--- src/rtl/uart_pkg.sv ---
// ============================================================================
// uart_pkg
// Shared definitions for the UART receive path.
//   - rx_state_t  : receiver frame states (IDLE..STOP)
//   - PAR_EVEN/ODD: encoding of the parity-type select input
//   - sampleFirst/sampleMid/decideCount: bit-counter values at which the line
//     is sampled and the majority decision is taken, derived from the
//     oversampling ratio
// ============================================================================
package uart_pkg;

    typedef enum logic [2:0] {
        IDLE,
        START,
        DATA,
        PARITY,
        STOP
    } rx_state_t;

    localparam logic PAR_EVEN = 1'b0;
    localparam logic PAR_ODD  = 1'b1;

    // First of the three samples, one count before mid-bit
    function automatic int sampleFirst(input int os);
        return os / 2 - 1;
    endfunction

    // Centre sample of the bit period
    function automatic int sampleMid(input int os);
        return os / 2;
    endfunction

    // Third sample; the majority vote is resolved on this count
    function automatic int decideCount(input int os);
        return os / 2 + 1;
    endfunction

endpackage

--- src/rtl/uart_rx_sampler.sv ---
// ============================================================================
// uart_rx_sampler
// Bit-period counter plus three-sample majority vote for the UART receiver.
// Ports:
//   i_clk      : clock, rising edge
//   i_rst      : synchronous active-high reset
//   i_rx       : synchronized serial line
//   i_start    : start-edge seen while idle; counter loads 1 (edge cycle = 0)
//   i_clear    : receiver returning to idle; counter cleared to 0
//   i_run      : receiver is inside a frame; counter advances
//   o_bitVal   : majority of the three samples (valid with o_bitDone)
//   o_bitDone  : strobe on the decision count
//   o_bitEnd   : strobe on the last count of the bit period
// ============================================================================
module uart_rx_sampler
    import uart_pkg::*;
#(
    parameter int OVERSAMPLE = 8
) (
    input  logic i_clk,
    input  logic i_rst,
    input  logic i_rx,
    input  logic i_start,
    input  logic i_clear,
    input  logic i_run,
    output logic o_bitVal,
    output logic o_bitDone,
    output logic o_bitEnd
);

    localparam int CW = (OVERSAMPLE > 2) ? $clog2(OVERSAMPLE) : 1;

    localparam logic [CW-1:0] CNT_ONE    = CW'(1);
    localparam logic [CW-1:0] CNT_S0     = CW'(sampleFirst(OVERSAMPLE));
    localparam logic [CW-1:0] CNT_S1     = CW'(sampleMid(OVERSAMPLE));
    localparam logic [CW-1:0] CNT_DECIDE = CW'(decideCount(OVERSAMPLE));
    localparam logic [CW-1:0] CNT_LAST   = CW'(OVERSAMPLE - 1);

    logic [CW-1:0] r_cnt;
    logic          r_s0;
    logic          r_s1;

    // Bit-period counter. Clearing on return to idle has priority so a frame
    // ending on the stop-bit decision leaves the counter ready for the next
    // start edge, which loads 1 because the edge cycle itself is count 0.
    always_ff @(posedge i_clk) begin
        if (i_rst || i_clear) begin
            r_cnt <= '0;
        end else if (i_start) begin
            r_cnt <= CNT_ONE;
        end else if (i_run) begin
            r_cnt <= (r_cnt == CNT_LAST) ? '0 : r_cnt + CNT_ONE;
        end
    end

    // The first two votes are captured here; the third is the live line
    // value on the decision count, so the decision is known on that edge.
    always_ff @(posedge i_clk) begin
        if (i_rst) begin
            r_s0 <= 1'b1;
            r_s1 <= 1'b1;
        end else begin
            if (i_run && (r_cnt == CNT_S0)) begin
                r_s0 <= i_rx;
            end
            if (i_run && (r_cnt == CNT_S1)) begin
                r_s1 <= i_rx;
            end
        end
    end

    assign o_bitVal  = (r_s0 & r_s1) | (r_s0 & i_rx) | (r_s1 & i_rx);
    assign o_bitDone = i_run && (r_cnt == CNT_DECIDE);
    assign o_bitEnd  = i_run && (r_cnt == CNT_LAST);

endmodule

--- src/rtl/uart_rx_top.sv ---
// ============================================================================
// uart_rx_top
// UART receiver: synchronizes the serial line, recovers start/data/parity/
// stop bits using an oversampled majority vote, and presents each good data
// word with a one-cycle valid strobe, or one-cycle error strobes otherwise.
// Ports:
//   CLK_TOP        : clock, rising edge
//   RST_TOP        : synchronous active-high reset
//   RX_IN_TOP      : asynchronous serial line, idles high
//   PAR_EN_TOP     : 1 = frame carries a parity bit (latched at frame start)
//   PAR_TYP_TOP    : 0 = even, 1 = odd parity (latched at frame start)
//   P_DATA_TOP     : last good data word, held between valid strobes
//   DATA_VALID_TOP : one-cycle strobe, good frame on P_DATA_TOP
//   PAR_ERR_TOP    : one-cycle strobe, parity mismatch
//   STP_ERR_TOP    : one-cycle strobe, stop bit sampled low
// ============================================================================
module uart_rx_top
    import uart_pkg::*;
#(
    parameter int WIDTH      = 8,
    parameter int OVERSAMPLE = 8
) (
    input  logic             CLK_TOP,
    input  logic             RST_TOP,
    input  logic             RX_IN_TOP,
    input  logic             PAR_EN_TOP,
    input  logic             PAR_TYP_TOP,
    output logic [WIDTH-1:0] P_DATA_TOP,
    output logic             DATA_VALID_TOP,
    output logic             PAR_ERR_TOP,
    output logic             STP_ERR_TOP
);

    localparam int             IW       = (WIDTH > 1) ? $clog2(WIDTH) : 1;
    localparam logic [IW-1:0]  IDX_LAST = IW'(WIDTH - 1);
    localparam logic [IW-1:0]  IDX_ONE  = IW'(1);

    logic             r_sync1;
    logic             r_sync2;
    logic             w_rxS;

    rx_state_t        r_state;
    rx_state_t        w_nextState;
    logic             w_startFrame;
    logic             w_goIdle;
    logic             w_run;

    logic             w_bitVal;
    logic             w_bitDone;
    logic             w_bitEnd;

    logic             r_parEn;
    logic             r_parTyp;
    logic             r_parErr;
    logic [IW-1:0]    r_bitIdx;
    logic [WIDTH-1:0] r_shift;
    logic             w_parExpected;

    // Two-flop synchronizer; both stages reset high so reset never looks
    // like a start edge.
    always_ff @(posedge CLK_TOP) begin
        if (RST_TOP) begin
            r_sync1 <= 1'b1;
            r_sync2 <= 1'b1;
        end else begin
            r_sync1 <= RX_IN_TOP;
            r_sync2 <= r_sync1;
        end
    end

    assign w_rxS = r_sync2;
    assign w_run = (r_state != IDLE);

    uart_rx_sampler #(
        .OVERSAMPLE (OVERSAMPLE)
    ) u_sampler (
        .i_clk      (CLK_TOP),
        .i_rst      (RST_TOP),
        .i_rx       (w_rxS),
        .i_start    (w_startFrame),
        .i_clear    (w_goIdle),
        .i_run      (w_run),
        .o_bitVal   (w_bitVal),
        .o_bitDone  (w_bitDone),
        .o_bitEnd   (w_bitEnd)
    );

    // State register
    always_ff @(posedge CLK_TOP) begin
        if (RST_TOP) begin
            r_state <= IDLE;
        end else begin
            r_state <= w_nextState;
        end
    end

    // Next-state logic. Leaving STOP on the decision count rather than at the
    // end of the bit lets a start edge in the second half of the stop bit be
    // caught, which is what keeps back-to-back frames aligned.
    always_comb begin
        w_nextState  = r_state;
        w_startFrame = 1'b0;
        w_goIdle     = 1'b0;
        case (r_state)
            IDLE: begin
                if (!w_rxS) begin
                    w_nextState  = START;
                    w_startFrame = 1'b1;
                end
            end
            START: begin
                if (w_bitDone && w_bitVal) begin
                    w_nextState = IDLE;
                    w_goIdle    = 1'b1;
                end else if (w_bitEnd) begin
                    w_nextState = DATA;
                end
            end
            DATA: begin
                if (w_bitEnd && (r_bitIdx == IDX_LAST)) begin
                    w_nextState = r_parEn ? PARITY : STOP;
                end
            end
            PARITY: begin
                if (w_bitEnd) begin
                    w_nextState = STOP;
                end
            end
            STOP: begin
                if (w_bitDone) begin
                    w_nextState = IDLE;
                    w_goIdle    = 1'b1;
                end
            end
            default: begin
                w_nextState = IDLE;
                w_goIdle    = 1'b1;
            end
        endcase
    end

    assign w_parExpected = (^r_shift) ^ (r_parTyp == PAR_ODD);

    // Per-frame datapath: parity mode is frozen at the start edge so changes
    // on the inputs mid-frame have no effect. Data arrives LSB first, so
    // each decided bit enters at the top and moves down.
    always_ff @(posedge CLK_TOP) begin
        if (RST_TOP) begin
            r_parEn  <= 1'b0;
            r_parTyp <= PAR_EVEN;
            r_parErr <= 1'b0;
            r_bitIdx <= '0;
            r_shift  <= '0;
        end else begin
            if (w_startFrame) begin
                r_parEn  <= PAR_EN_TOP;
                r_parTyp <= PAR_TYP_TOP;
                r_parErr <= 1'b0;
                r_bitIdx <= '0;
            end
            if ((r_state == DATA) && w_bitDone) begin
                r_shift <= WIDTH'({w_bitVal, r_shift} >> 1);
            end
            if ((r_state == DATA) && w_bitEnd) begin
                r_bitIdx <= r_bitIdx + IDX_ONE;
            end
            if ((r_state == PARITY) && w_bitDone) begin
                r_parErr <= (w_bitVal != w_parExpected);
            end
        end
    end

    // Registered outputs. Strobes default low every cycle; the stop-bit
    // decision produces the frame result, and the data word only moves on
    // a fully good frame.
    always_ff @(posedge CLK_TOP) begin
        if (RST_TOP) begin
            P_DATA_TOP     <= '0;
            DATA_VALID_TOP <= 1'b0;
            PAR_ERR_TOP    <= 1'b0;
            STP_ERR_TOP    <= 1'b0;
        end else begin
            DATA_VALID_TOP <= 1'b0;
            PAR_ERR_TOP    <= 1'b0;
            STP_ERR_TOP    <= 1'b0;
            if ((r_state == STOP) && w_bitDone) begin
                PAR_ERR_TOP <= r_parErr;
                STP_ERR_TOP <= !w_bitVal;
                if (w_bitVal && !r_parErr) begin
                    DATA_VALID_TOP <= 1'b1;
                    P_DATA_TOP     <= r_shift;
                end
            end
        end
    end

endmodule
--- config.mk ---
export PLATFORM = ihp-sg13g2
export DESIGN_NAME = uart_rx_top
export DESIGN_NICKNAME = d
export VERILOG_FILES = /design/src/rtl/uart_pkg.sv /design/src/rtl/uart_rx_sampler.sv /design/src/rtl/uart_rx_top.sv
export SDC_FILE = /design/constraint.sdc
export NUM_CORES = 1
export LEC_CHECK = 0
export ABC_CLOCK_PERIOD_IN_PS = 1800
export BUFFER_PORTS_ARGS = -buffer_cell sg13g2_buf_2
export CAP_MARGIN = 5
export CORE_AREA = 22 22 104 107
export CTS_CLUSTER_DIAMETER = 200
export CTS_CLUSTER_SIZE = 5
export DETAILED_ROUTE_END_ITERATION = 16
export DIE_AREA = 0 0 126 129
export PLACE_DENSITY = 0.78
export SETUP_SLACK_MARGIN = 0.02
export SYNTH_ARGS = -nofsm -noshare
export SYNTH_HDL_FRONTEND = slang
export SYNTH_HIERARCHICAL = 1
export SYNTH_SLANG_ARGS = --single-unit
--- constraint.sdc ---
create_clock -name CLK_TOP -period 1.8 [get_ports CLK_TOP]
set_input_delay 0.18 -clock CLK_TOP [delete_from_list [all_inputs] [get_ports CLK_TOP]]
set_output_delay 0.18 -clock CLK_TOP [all_outputs]
set_load 0.03 [all_outputs]
==> summary.txt, run 1 <==
Run status
  – Status: finished clean

Hold path
  – HP Class: primary input to register
  – WHS Endpoint: r_sync1$_SDFF_PP1_
  – Hold Path Depth: 2
  – Hold Crit Start: RX_IN_TOP

Detailed routing
  – DRT iter0 DRCs: 66
  – Metal2 wire length: 2980 um
  – Detail-routed via count per cell: 5.29
  – Metal4 Wirelength: 85 um
  – Metal3 WL: 1940 um
  – Post-route ant nets: 0
  – Wire per inst: 19.1 um
  – Total wire length: 5010 um
  – 1st-pass router iterations: 4
  – Vias: 1385
  – DRC: 0

Worst setup path
  – R2R Path Start: r_state[0]$_SDFFE_PP0P_
  – R2R Setup Slk: 230 ps
  – Worst path top cell family by delay: simple AND/OR/NAND/NOR gates
  – CP Launch Type: register
  – Worst path max stage delay: 260 ps
  – CP Capture Type: register
  – CP Cell Sequence: or3_1 > nand2_1 > nor2_1 > nor2b_2 > nand3b_1 > nor3_2 > buf_1 > nand2b_1 > a21oi_1
  – CP required: 1900 ps
  – FF-to-FF End: P_DATA_TOP[0]$_SDFFE_PP0P_
  – Crit Path Category: register to register
  – Slowest CP cell: dfrbpq_1
  – Buf/Inv on CP: 1
  – Worst path depth: 9
  – Reg2Reg Depth: 9
  – Critical path peak fanout: 8
  – CP arrival: 1670 ps

Global route
  – Antenna violations before repair: 0
  – GRT Residual Overflow: 0
  – First-pass GRT wire length: 8340 um
  – Largest net degree at the start of global routing: 9
  – All-Layer GR Usage: 4.72%
  – Vias in the first global route: 1440

Yosys
  – Main area contributors after synthesis: dfrbpq_1, nand2_1, a21oi_1
  – Synth Area per Inst: 16.5 um^2
  – Top-count cell post-synth: nand2_1
  – Synth cell count leaders: nand2_1, dfrbpq_1, a21oi_1
  – Number of synthesized register bits: 35
  – Post-synth top area cell: dfrbpq_1
  – Yosys cell types: 29
  – Synthesized area: 0.00321 mm^2
  – Synth warnings: 4
  – Synth Instances: 195
  – Yosys top cell area share: 53.5%
  – Most common flop cell mapped by yosys: dfrbpq_1
  – Sequential element share of the synthesized area: 53.5%

Floorplanning
  – Cell Rows: 22
  – Well Taps: 0
  – Die X: 126 um
  – Area of the core: 0.00679 mm^2
  – I/O pin cnt: 16
  – Full die area: 0.0163 mm^2
  – Die height: 129 um
  – Initial core utilization: 47.3%

Finish
  – Core Util, Final: 55.4%
  – Post-route cell area: 0.00376 mm^2
  – Fraction of layout cells with a size suffix above 1: 10.3%
  – Final net count: 264
  – Fill cells: 397
  – Synth-to-layout area growth: 17.2%
  – Diodes inserted: 0

Power
  – Peak supply drop: 5.32 mV
  – LEAKAGE: 198 nW
  – Int Power: 0.00131 W
  – Comb power frac: 7.3%
  – Net Sw Frac: 17.0%
  – Seq pwr share: 68.9%
  – Clock power share: 23.8%
  – Power Dens Cells: 419 mW/mm^2
  – P_sw: 0.000267 W

STA
  – F_max: 639 MHz
  – Final setup vio count: 0
  – Worst setup margin: 234 ps
  – Max-fanout violation count: 0
  – Unrepaired setup endpoints after global routing: false
  – Slew headroom: 90.2%
  – Setup TNS: 0 ps
  – Max Slew Vio Count: 0
  – Slew @ Worst Pin: 246 ps
  – Final worst-path cycle share: 87.0%
  – Clock skew: 5.76 ps
  – Hold Fails Final Rpt: 0
  – Minimum clock period: 1570 ps

CTS
  – CTS Buf Count: 9
  – Post-CTS sizing: 0
  – CTS clk-pin slew, worst paths: 40 ps
  – H-tree Lvls: 3
  – CTS sink cnt: 35
  – Post-CTS Hold Buffers: 0
  – Root buffer cell: buf_4
  – TritonCTS clock tree: built
  – Deepest clock path buffer count: 2
  – Post-CTS Setup Inserts: 0
  – Worst-skew pair later-pin latency: 220 ps

Place
  – Port bufs: 15
  – Routability Congestion: 0.460
  – Instance area at placement: 0.00360 mm^2
  – Post-DP HPWL: 3810 um
  – DP Worst Slack: 258 ps

Job
  – Max-Cap Viols: 0
==> cell usage in the layout, fill, tap and decap left out, drive strengths merged, types with 2 or more instances in the layout <==
master  count
a21oi      24
mux2        4
or2         6
buf        36
nand3       6
nor2        9
dfrbpq     35
nand2b     11
and2        2
inv        13
nor2b       9
xnor2       9
o21ai       8
nor3        6
a21o        2
tiehi      35
or3         2
a22oi       2
nor4        3
nand2      36
==> power groups by stage <==
stage                logic, W  clock network, W  registers (W)
floorplan           0.0000893                 0        0.00109
global placement     0.000110                 0        0.00110
detailed placement   0.000112                 0        0.00110
CTS                  0.000113          0.000389        0.00109
global route         0.000128          0.000421        0.00109
finish               0.000114          0.000376        0.00109
==> cell type report <==
cell class | count | area (um^2) | area share (%)
clock buffer | 9 | 131 | 3.47
inverter | 8 | 43.5 | 1.16
multi-input combinational | 143 | 1370 | 36.3
sequential | 35 | 1710 | 45.6
clock inverter | 5 | 27.2 | 0.724
tie | 35 | 254 | 6.76
timing repair buffer | 27 | 223 | 5.94
==> stage by stage <==
| step | power (W) | hold slack, ps | cells |
|---|---|---|---|
| floorplan | 0.00118 | 239 | 228 |
| global placement | 0.00121 | 272 | 248 |
| detailed placement | 0.00121 | 277 | 248 |
| CTS | 0.00159 | 110 | 262 |
| global route | 0.00164 | 96.4 | 262 |
| finish | 0.00158 | 122 | 262 |
==> logic make-up (layout without fill, tap and decap cells) <==
kind of cell           after synthesis  after routing  synth area share [%]
AND/OR/NAND/NOR                     93             93                  25.3
AO/OA/AOI/OAI                       36             36                  10.5
flip-flops                          35             35                  53.5
buffers and inverters               15             49                  3.51
XOR/XNOR                            10             10                  4.52
multiplexers                         4              4                  2.26
other                                2             35                 0.452
==> worst reg2reg max path, stage by stage, from the launching register on <==
cell and delay, ps:
dfrbpq_1 260, or3_1 130, nand2_1 100, nor2_1 110
nor2b_2 140, nand3b_1 180, nor3_2 180, buf_1 190
nand2b_1 110, a21oi_1 60
==> worst max path at each step <==
stage	from	end	slack, ps
after floorplan	r_state[2]$_SDFFE_PP0P_	P_DATA_TOP[0]$_SDFFE_PP0P_	310
after global placement	r_state[0]$_SDFFE_PP0P_	P_DATA_TOP[1]$_SDFFE_PP0P_	340
after detailed placement	r_state[0]$_SDFFE_PP0P_	P_DATA_TOP[0]$_SDFFE_PP0P_	260
after CTS	r_state[0]$_SDFFE_PP0P_	P_DATA_TOP[0]$_SDFFE_PP0P_	240
after global routing	r_state[0]$_SDFFE_PP0P_	P_DATA_TOP[0]$_SDFFE_PP0P_	70
final	r_state[0]$_SDFFE_PP0P_	P_DATA_TOP[0]$_SDFFE_PP0P_	230
==> state kept, by name (all words and copies together) (netlist names), 3 cells and up <==
name,count
r_shift,8
r_bitIdx,3
r_state,3
P_DATA_TOP,8
u_sampler/r_cnt,3
==> layer usage <==
layer	track usage (%)	part of all wire [%]	vias to the layer above
Metal5	0	0	-
Metal4	0	1.7	2
Metal3	6.40	39	17
Metal2	13.5	60	597
Metal1	-	-	769
Note: power is estimated with default switching activity, not from simulation.
==> run 2, diff against run 1 <==
- CELL_PAD_IN_SITES_DETAIL_PLACEMENT: not set -> 1
- CELL_PAD_IN_SITES_GLOBAL_PLACEMENT: not set -> 1
- CORE_AREA: 22 22 104 107 -> 18 18 102 105
- DIE_AREA: 0 0 126 129 -> 0 0 120 123
- PLACE_DENSITY: 0.78 -> 0.88
==> run 2 against run 1 <==
Via count grew 0.43%; die area is 9.2% lower; setup slack got worse by 15 ps; cell count is the same; hold slack improved by 6.0 ps; first-iteration DRC count decreased by 12%; utilization decreased by 1.2 points; wire length rose by 7.5%; critical endpoint unchanged.
==> summary.txt, run 2 (synthesized netlist as in run 1, its figures left out) <==
Run status
  – Status: finished clean

Detailed routing
  – DRC: 0 (unchanged)
  – Wire per inst: 20.5 um (+7.5%)
  – Detail-routed via count per cell: 5.31 (+0.43%)
  – Post-route ant nets: 0 (unchanged)
  – DRT iter0 DRCs: 58 (-12%)
  – Total wire length: 5380 um (+7.5%)
  – Vias: 1391 (+0.43%)
  – 1st-pass router iterations: 3 (-1)

Finish
  – Synth-to-layout area growth: 17.3% (about the same)
  – Biggest regs: P_DATA_TOP x8, r_shift x8
  – Diodes inserted: 0 (unchanged)
  – Final net count: 264 (unchanged)
  – Post-route cell area: 0.00376 mm^2 (about the same)
  – Core Util, Final: 54.2% (-1.2 points)
  – Fraction of layout cells with a size suffix above 1: 10.7% (+0.38 points)
  – Final std cells w/o fill: 262 (unchanged)
  – Commonest non-fill, non-tap cells in the layout: nand2_1, dfrbpq_1, tiehi
  – Commonest non-fill, non-tap cell in the layout: nand2_1

Worst setup path
  – CP arrival: 1690 ps (+20 ps)
  – Crit Path Category: register to register
  – CP required: 1910 ps (about the same)
  – Critical path peak fanout: 8 (unchanged)
  – CP Launch Type: register
  – CP Capture Type: register

STA
  – Clock skew: 4.91 ps (-0.850 ps)
  – Final worst-path cycle share: 87.8% (+0.82 points)
  – Hold Fails Final Rpt: 0 (unchanged)
  – F_max: 633 MHz (-0.93%)
  – Worst setup margin: 219 ps (-14.7 ps)
  – Setup TNS: 0 ps (unchanged)
  – Minimum clock period: 1580 ps (+14.7 ps)
  – Slew @ Worst Pin: 250 ps (+3.51 ps)
  – Max-fanout violation count: 0 (unchanged)
  – Max Slew Vio Count: 0 (unchanged)
  – Unrepaired setup endpoints after global routing: false
  – Slew headroom: 90.0% (-0.14 points)
  – Final setup vio count: 0 (unchanged)

Power
  – LEAKAGE: 186 nW (-6.3%)
  – Peak supply drop: 3.80 mV (-28%)
  – Power Dens Cells: 421 mW/mm^2 (+0.47%)

Floorplanning
  – I/O pin cnt: 16 (unchanged)
  – Cell Rows: 22 (unchanged)
  – Area of the core: 0.00695 mm^2 (+2.4%)
  – Die X: 120 um (-4.8%)
  – Well Taps: 0 (unchanged)
  – Initial core utilization: 46.2% (-1.1 points)
  – Full die area: 0.0148 mm^2 (-9.2%)
  – Die height: 123 um (-4.7%)

CTS
  – CTS clk-pin slew, worst paths: 40 ps (about the same)
  – TritonCTS clock tree: built
  – Deepest clock path buffer count: 2 (unchanged)
  – Root buffer cell: buf_4
  – CTS Buf Count: 9 (unchanged)
  – CTS sink cnt: 35 (unchanged)
  – Worst-skew pair later-pin latency: 230 ps (about the same)
  – H-tree Lvls: 3 (unchanged)

Hold path
  – HP Class: primary input to register

Place
  – Placed Cells: 247 (-0.40%)
  – DP Worst Slack: 82.5 ps (-176 ps)
  – Routability Congestion: 0.448 (-2.6%)
  – Post-DP HPWL: 4140 um (+8.5%)
  – Port bufs: 15 (unchanged)
  – Instance area at placement: 0.00359 mm^2 (-0.20%)

Global route
  – All-Layer GR Usage: 5.53% (+0.81 points)
  – First-pass GRT wire length: 9140 um (+9.7%)
  – Vias in the first global route: 1480 (+2.8%)
  – GRT Residual Overflow: 0 (unchanged)
  – Antenna violations before repair: 0 (unchanged)
  – Largest net degree at the start of global routing: 9 (unchanged)

Job
  – Max-Cap Viols: 0 (unchanged)
-- run 2: final cells by class --
| cell class | count | area [um^2] |
|---|---|---|
| Tie cell | 35 | 254 |
| Sequential cell | 35 | 1710 |
| Multi-Input combinational cell | 143 | 1370 |
| Inverter | 8 | 43.5 |
| Timing Repair Buffer | 27 | 223 |
| Fill cell | 486 | 3180 |
| Clock inverter | 5 | 27.2 |
| Clock buffer | 9 | 131 |
-- run 2: routing by layer --
layer / share of wire (%) / routed length [um] / track usage [%] / vias up
Metal3: 40 / 2170 / 7.94 / 2
Metal2: 60 / 3210 / 14.9 / 614
Metal5: 0 / 0 / 0 / -
Metal1: - / - / - / 775
Metal4: 0.037 / 2 / 0 / 0
-- run 2: what timing repair did --
item | CTS | global route
setup endpoints to repair | 0 | 8
hold buffers | 0 | 0
resized for setup | 0 | 1
setup buffers | 0 | 1
-- run 2: worst max-delay path, stage by stage (launching register included) --
cell      delay [ps]
dfrbpq_1         260
or3_1            130
nand2_1          110
nor2_2           160
nor2b_2          160
nand3b_1         140
nor3_2           140
buf_1            190
nand2b_1         110
a21oi_1           60
-- run 2: per-stage QoR --
step / hold WS (ps) / power (W)
detailed placement: 285 / 0.00121
floorplan: 239 / 0.00118
global placement: 270 / 0.00121
global route: 112 / 0.00165
CTS: 124 / 0.00159
finish: 127 / 0.00159
-- run 2: worst paths after layout --
| check | start | endpoint | slack, ps | depth (start not counted) |
|---|---|---|---|---|
| max | r_state[0]$_SDFFE_PP0P_ | P_DATA_TOP[0]$_SDFFE_PP0P_ | 220 | 9 |
| min | PAR_TYP_TOP | r_parTyp$_SDFFE_PP0P_ | 130 | 3 |
| max reg2reg | r_state[0]$_SDFFE_PP0P_ | P_DATA_TOP[0]$_SDFFE_PP0P_ | 220 | 9 |
| min reg2reg | r_sync1$_SDFF_PP1_ | r_sync2$_SDFF_PP1_ | 300 | 1 |
-- run 2: power breakdown --
part	internal [W]	switching (W)	total [W]
Clock	0.000191	0.000192	0.000384
Combinational	0.0000482	0.0000665	0.000115
Sequential	0.00107	0.0000173	0.00109
==> run 3, diff against run 2 <==
--- a/config.mk
+++ b/config.mk
@@ -17,2 +17,3 @@
 export DIE_AREA = 0 0 120 123
+export GPL_ROUTABILITY_DRIVEN = 0
 export PLACE_DENSITY = 0.88
==> constraint.sdc (replaced) <==
create_clock -name CLK_TOP -period 1.8 [get_ports CLK_TOP]
set_input_delay 0.27 -clock CLK_TOP [delete_from_list [all_inputs] [get_ports CLK_TOP]]
set_output_delay 0.27 -clock CLK_TOP [all_outputs]
set_load 0.03 [all_outputs]
==> run 3 against run 2 <==
Total power down 0.49%; critical path depth unchanged; critical endpoint unchanged; critical path type unchanged; wire length down 1.0%; first-iteration DRC count up 1.7%; die area unchanged; sequential share of layout area unchanged.
==> summary.txt, run 3 (synthesized netlist as in run 1, its figures left out) <==
CTS
  – H-tree Lvls: 3 (unchanged)
  – Worst-skew pair later-pin latency: 220 ps (about the same)
  – Root buffer cell: buf_4
  – CTS sink cnt: 35 (unchanged)
  – CTS Buf Count: 9 (unchanged)
  – Post-CTS Setup Inserts: 0 (unchanged)
  – TritonCTS clock tree: built
  – Deepest clock path buffer count: 2 (unchanged)
  – CTS clk-pin slew, worst paths: 40 ps (about the same)

Detailed routing
  – Post-route ant nets: 0 (unchanged)
  – Detail-routed via count per cell: 5.26 (-0.86%)
  – DRC: 0 (unchanged)
  – DRT iter0 DRCs: 59 (+1.7%)
  – 1st-pass router iterations: 4 (+1)
  – Total wire length: 5330 um (-1.0%)
  – Vias: 1379 (-0.86%)
  – Metal2 wire length: 3200 um (-0.41%)
  – Metal3 WL: 2110 um (-2.9%)
  – Metal4 Wirelength: 23 um (+1100%)
  – Wire per inst: 20.3 um (-1.0%)

STA
  – Max Slew Vio Count: 0 (unchanged)
  – Minimum clock period: 1550 ps (-32.0 ps)
  – Unrepaired setup endpoints after global routing: false
  – Max-fanout violation count: 0 (unchanged)
  – Final setup vio count: 0 (unchanged)
  – F_max: 646 MHz (+2.1%)
  – Setup TNS: 0 ps (unchanged)
  – Slew headroom: 88.8% (-1.2 points)
  – Final worst-path cycle share: 86.0% (-1.8 points)
  – Clock skew: 5.83 ps (+0.916 ps)
  – Slew @ Worst Pin: 280 ps (+30.2 ps)
  – Hold Fails Final Rpt: 0 (unchanged)

Job
  – Max-Cap Viols: 0 (unchanged)

Worst setup path
  – Crit Path Category: register to register
  – Worst path depth: 9 (unchanged)
  – Critical path peak fanout: 8 (unchanged)
  – CP Launch Type: register
  – Worst path top cell family by delay: simple AND/OR/NAND/NOR gates
  – CP Cell Sequence: or3_1 > nand2_1 > nor2_2 > nor2b_2 > nand3b_1 > nor3_2 > buf_1 > nand2b_1 > a21oi_1
  – Buf/Inv on CP: 1 (unchanged)
  – Worst path max stage delay: 250 ps (about the same)
  – Slowest CP cell: dfrbpq_1
  – CP arrival: 1650 ps (-40 ps)
  – CP required: 1900 ps (about the same)
  – CP Capture Type: register
  – Reg2Reg Depth: 9 (unchanged)

Finish
  – Synth-to-layout area growth: 17.3% (unchanged)
  – Commonest non-fill, non-tap cell in the layout: nand2_1
  – Final net count: 264 (unchanged)
  – Commonest non-fill, non-tap cells in the layout: nand2_1, dfrbpq_1, tiehi
  – Diodes inserted: 0 (unchanged)
  – Fraction of layout cells with a size suffix above 1: 10.7% (unchanged)
  – Core Util, Final: 54.2% (unchanged)
  – Biggest regs: P_DATA_TOP x8, r_shift x8

Floorplanning
  – Die height: 123 um (unchanged)
  – Die X: 120 um (unchanged)
  – I/O pin cnt: 16 (unchanged)
  – Cell Rows: 22 (unchanged)
  – Well Taps: 0 (unchanged)
  – Initial core utilization: 46.2% (unchanged)
  – Area of the core: 0.00695 mm^2 (unchanged)
  – Full die area: 0.0148 mm^2 (unchanged)

Power
  – Power Dens Cells: 419 mW/mm^2 (-0.49%)
  – Peak supply drop: 3.63 mV (-4.6%)
  – LEAKAGE: 180 nW (-3.0%)

Global route
  – Antenna violations before repair: 0 (unchanged)
  – All-Layer GR Usage: 5.49% (-0.041 points)
  – Vias in the first global route: 1486 (+0.41%)
  – First-pass GRT wire length: 9010 um (-1.5%)
  – GRT Residual Overflow: 0 (unchanged)
  – Largest net degree at the start of global routing: 9 (unchanged)

Hold path
  – Hold Path Depth: 2 (-1)
  – HP Class: primary input to register

Place
  – Post-DP HPWL: 4030 um (-2.6%)
  – Port bufs: 15 (unchanged)

Run status
  – Status: finished clean
==> run 3: where the power goes <==
| part | switching [W] | total, W | internal (W) |
|---|---|---|---|
| clock | 0.000184 | 0.000376 | 0.000191 |
| combinational | 0.0000672 | 0.000115 | 0.0000482 |
| sequential | 0.0000169 | 0.00109 | 0.00107 |
==> run 3: timing repair <==
item | CTS | global route
gates resized for setup | 0 | 1
hold buffers | 0 | 0
hold endpoints to repair | 0 | 0
endpoints found under the setup margin | 0 | 2
==> run 3: metal layers <==
metal,track usage [%],up-vias,share of wire [%]
Metal1,-,769,-
Metal2,14.7,601,60
Metal3,7.92,9,40
Metal4,0,0,0.43
Metal5,0,-,0
==> run 3: final cells by class <==
type	instances	area [um^2]
tie cells	35	254
repair buffers	27	223
clock buffers	9	131
fillers	511	3180
inverters	8	43.5
flip-flops and latches	35	1710
clock inverters	5	27.2
multi-input cells	143	1370
==> run 3: worst register-to-register path, delay by kind of cell, from the launching register on <==
kind | cells | stage delay [ps]
and+or+nand+nor | 7 | 950
buffers and inverters | 1 | 170
AOI/OAI and AO/OA | 1 | 60
DFF | 1 | 250
==> run 3: path summary, 6_finish.rpt <==
check / from / endpoint / slack, ps
worst min register to register: r_sync1$_SDFF_PP1_ / r_sync2$_SDFF_PP1_ / 290
worst max register to register: r_state[1]$_SDFFE_PP0P_ / P_DATA_TOP[0]$_SDFFE_PP0P_ / 250
worst max-delay path: r_state[1]$_SDFFE_PP0P_ / P_DATA_TOP[0]$_SDFFE_PP0P_ / 250
worst min-delay path: RX_IN_TOP / r_sync1$_SDFF_PP1_ / 210
==> run 3: stage by stage <==
step           total power (W)  cell area [um^2]  worst slack (ps)  std cells  hold slack (ps)
2_1_floorplan          0.00118              3450               307        228              266
3_3_place_gp           0.00121              3600               255        248              270
3_5_place_dp           0.00121              3600               179        248              275
4_1_cts                0.00159              3760               169        262              202
5_1_grt                0.00164              3760              82.9        262              188
6_report               0.00158              3760               251        262              212
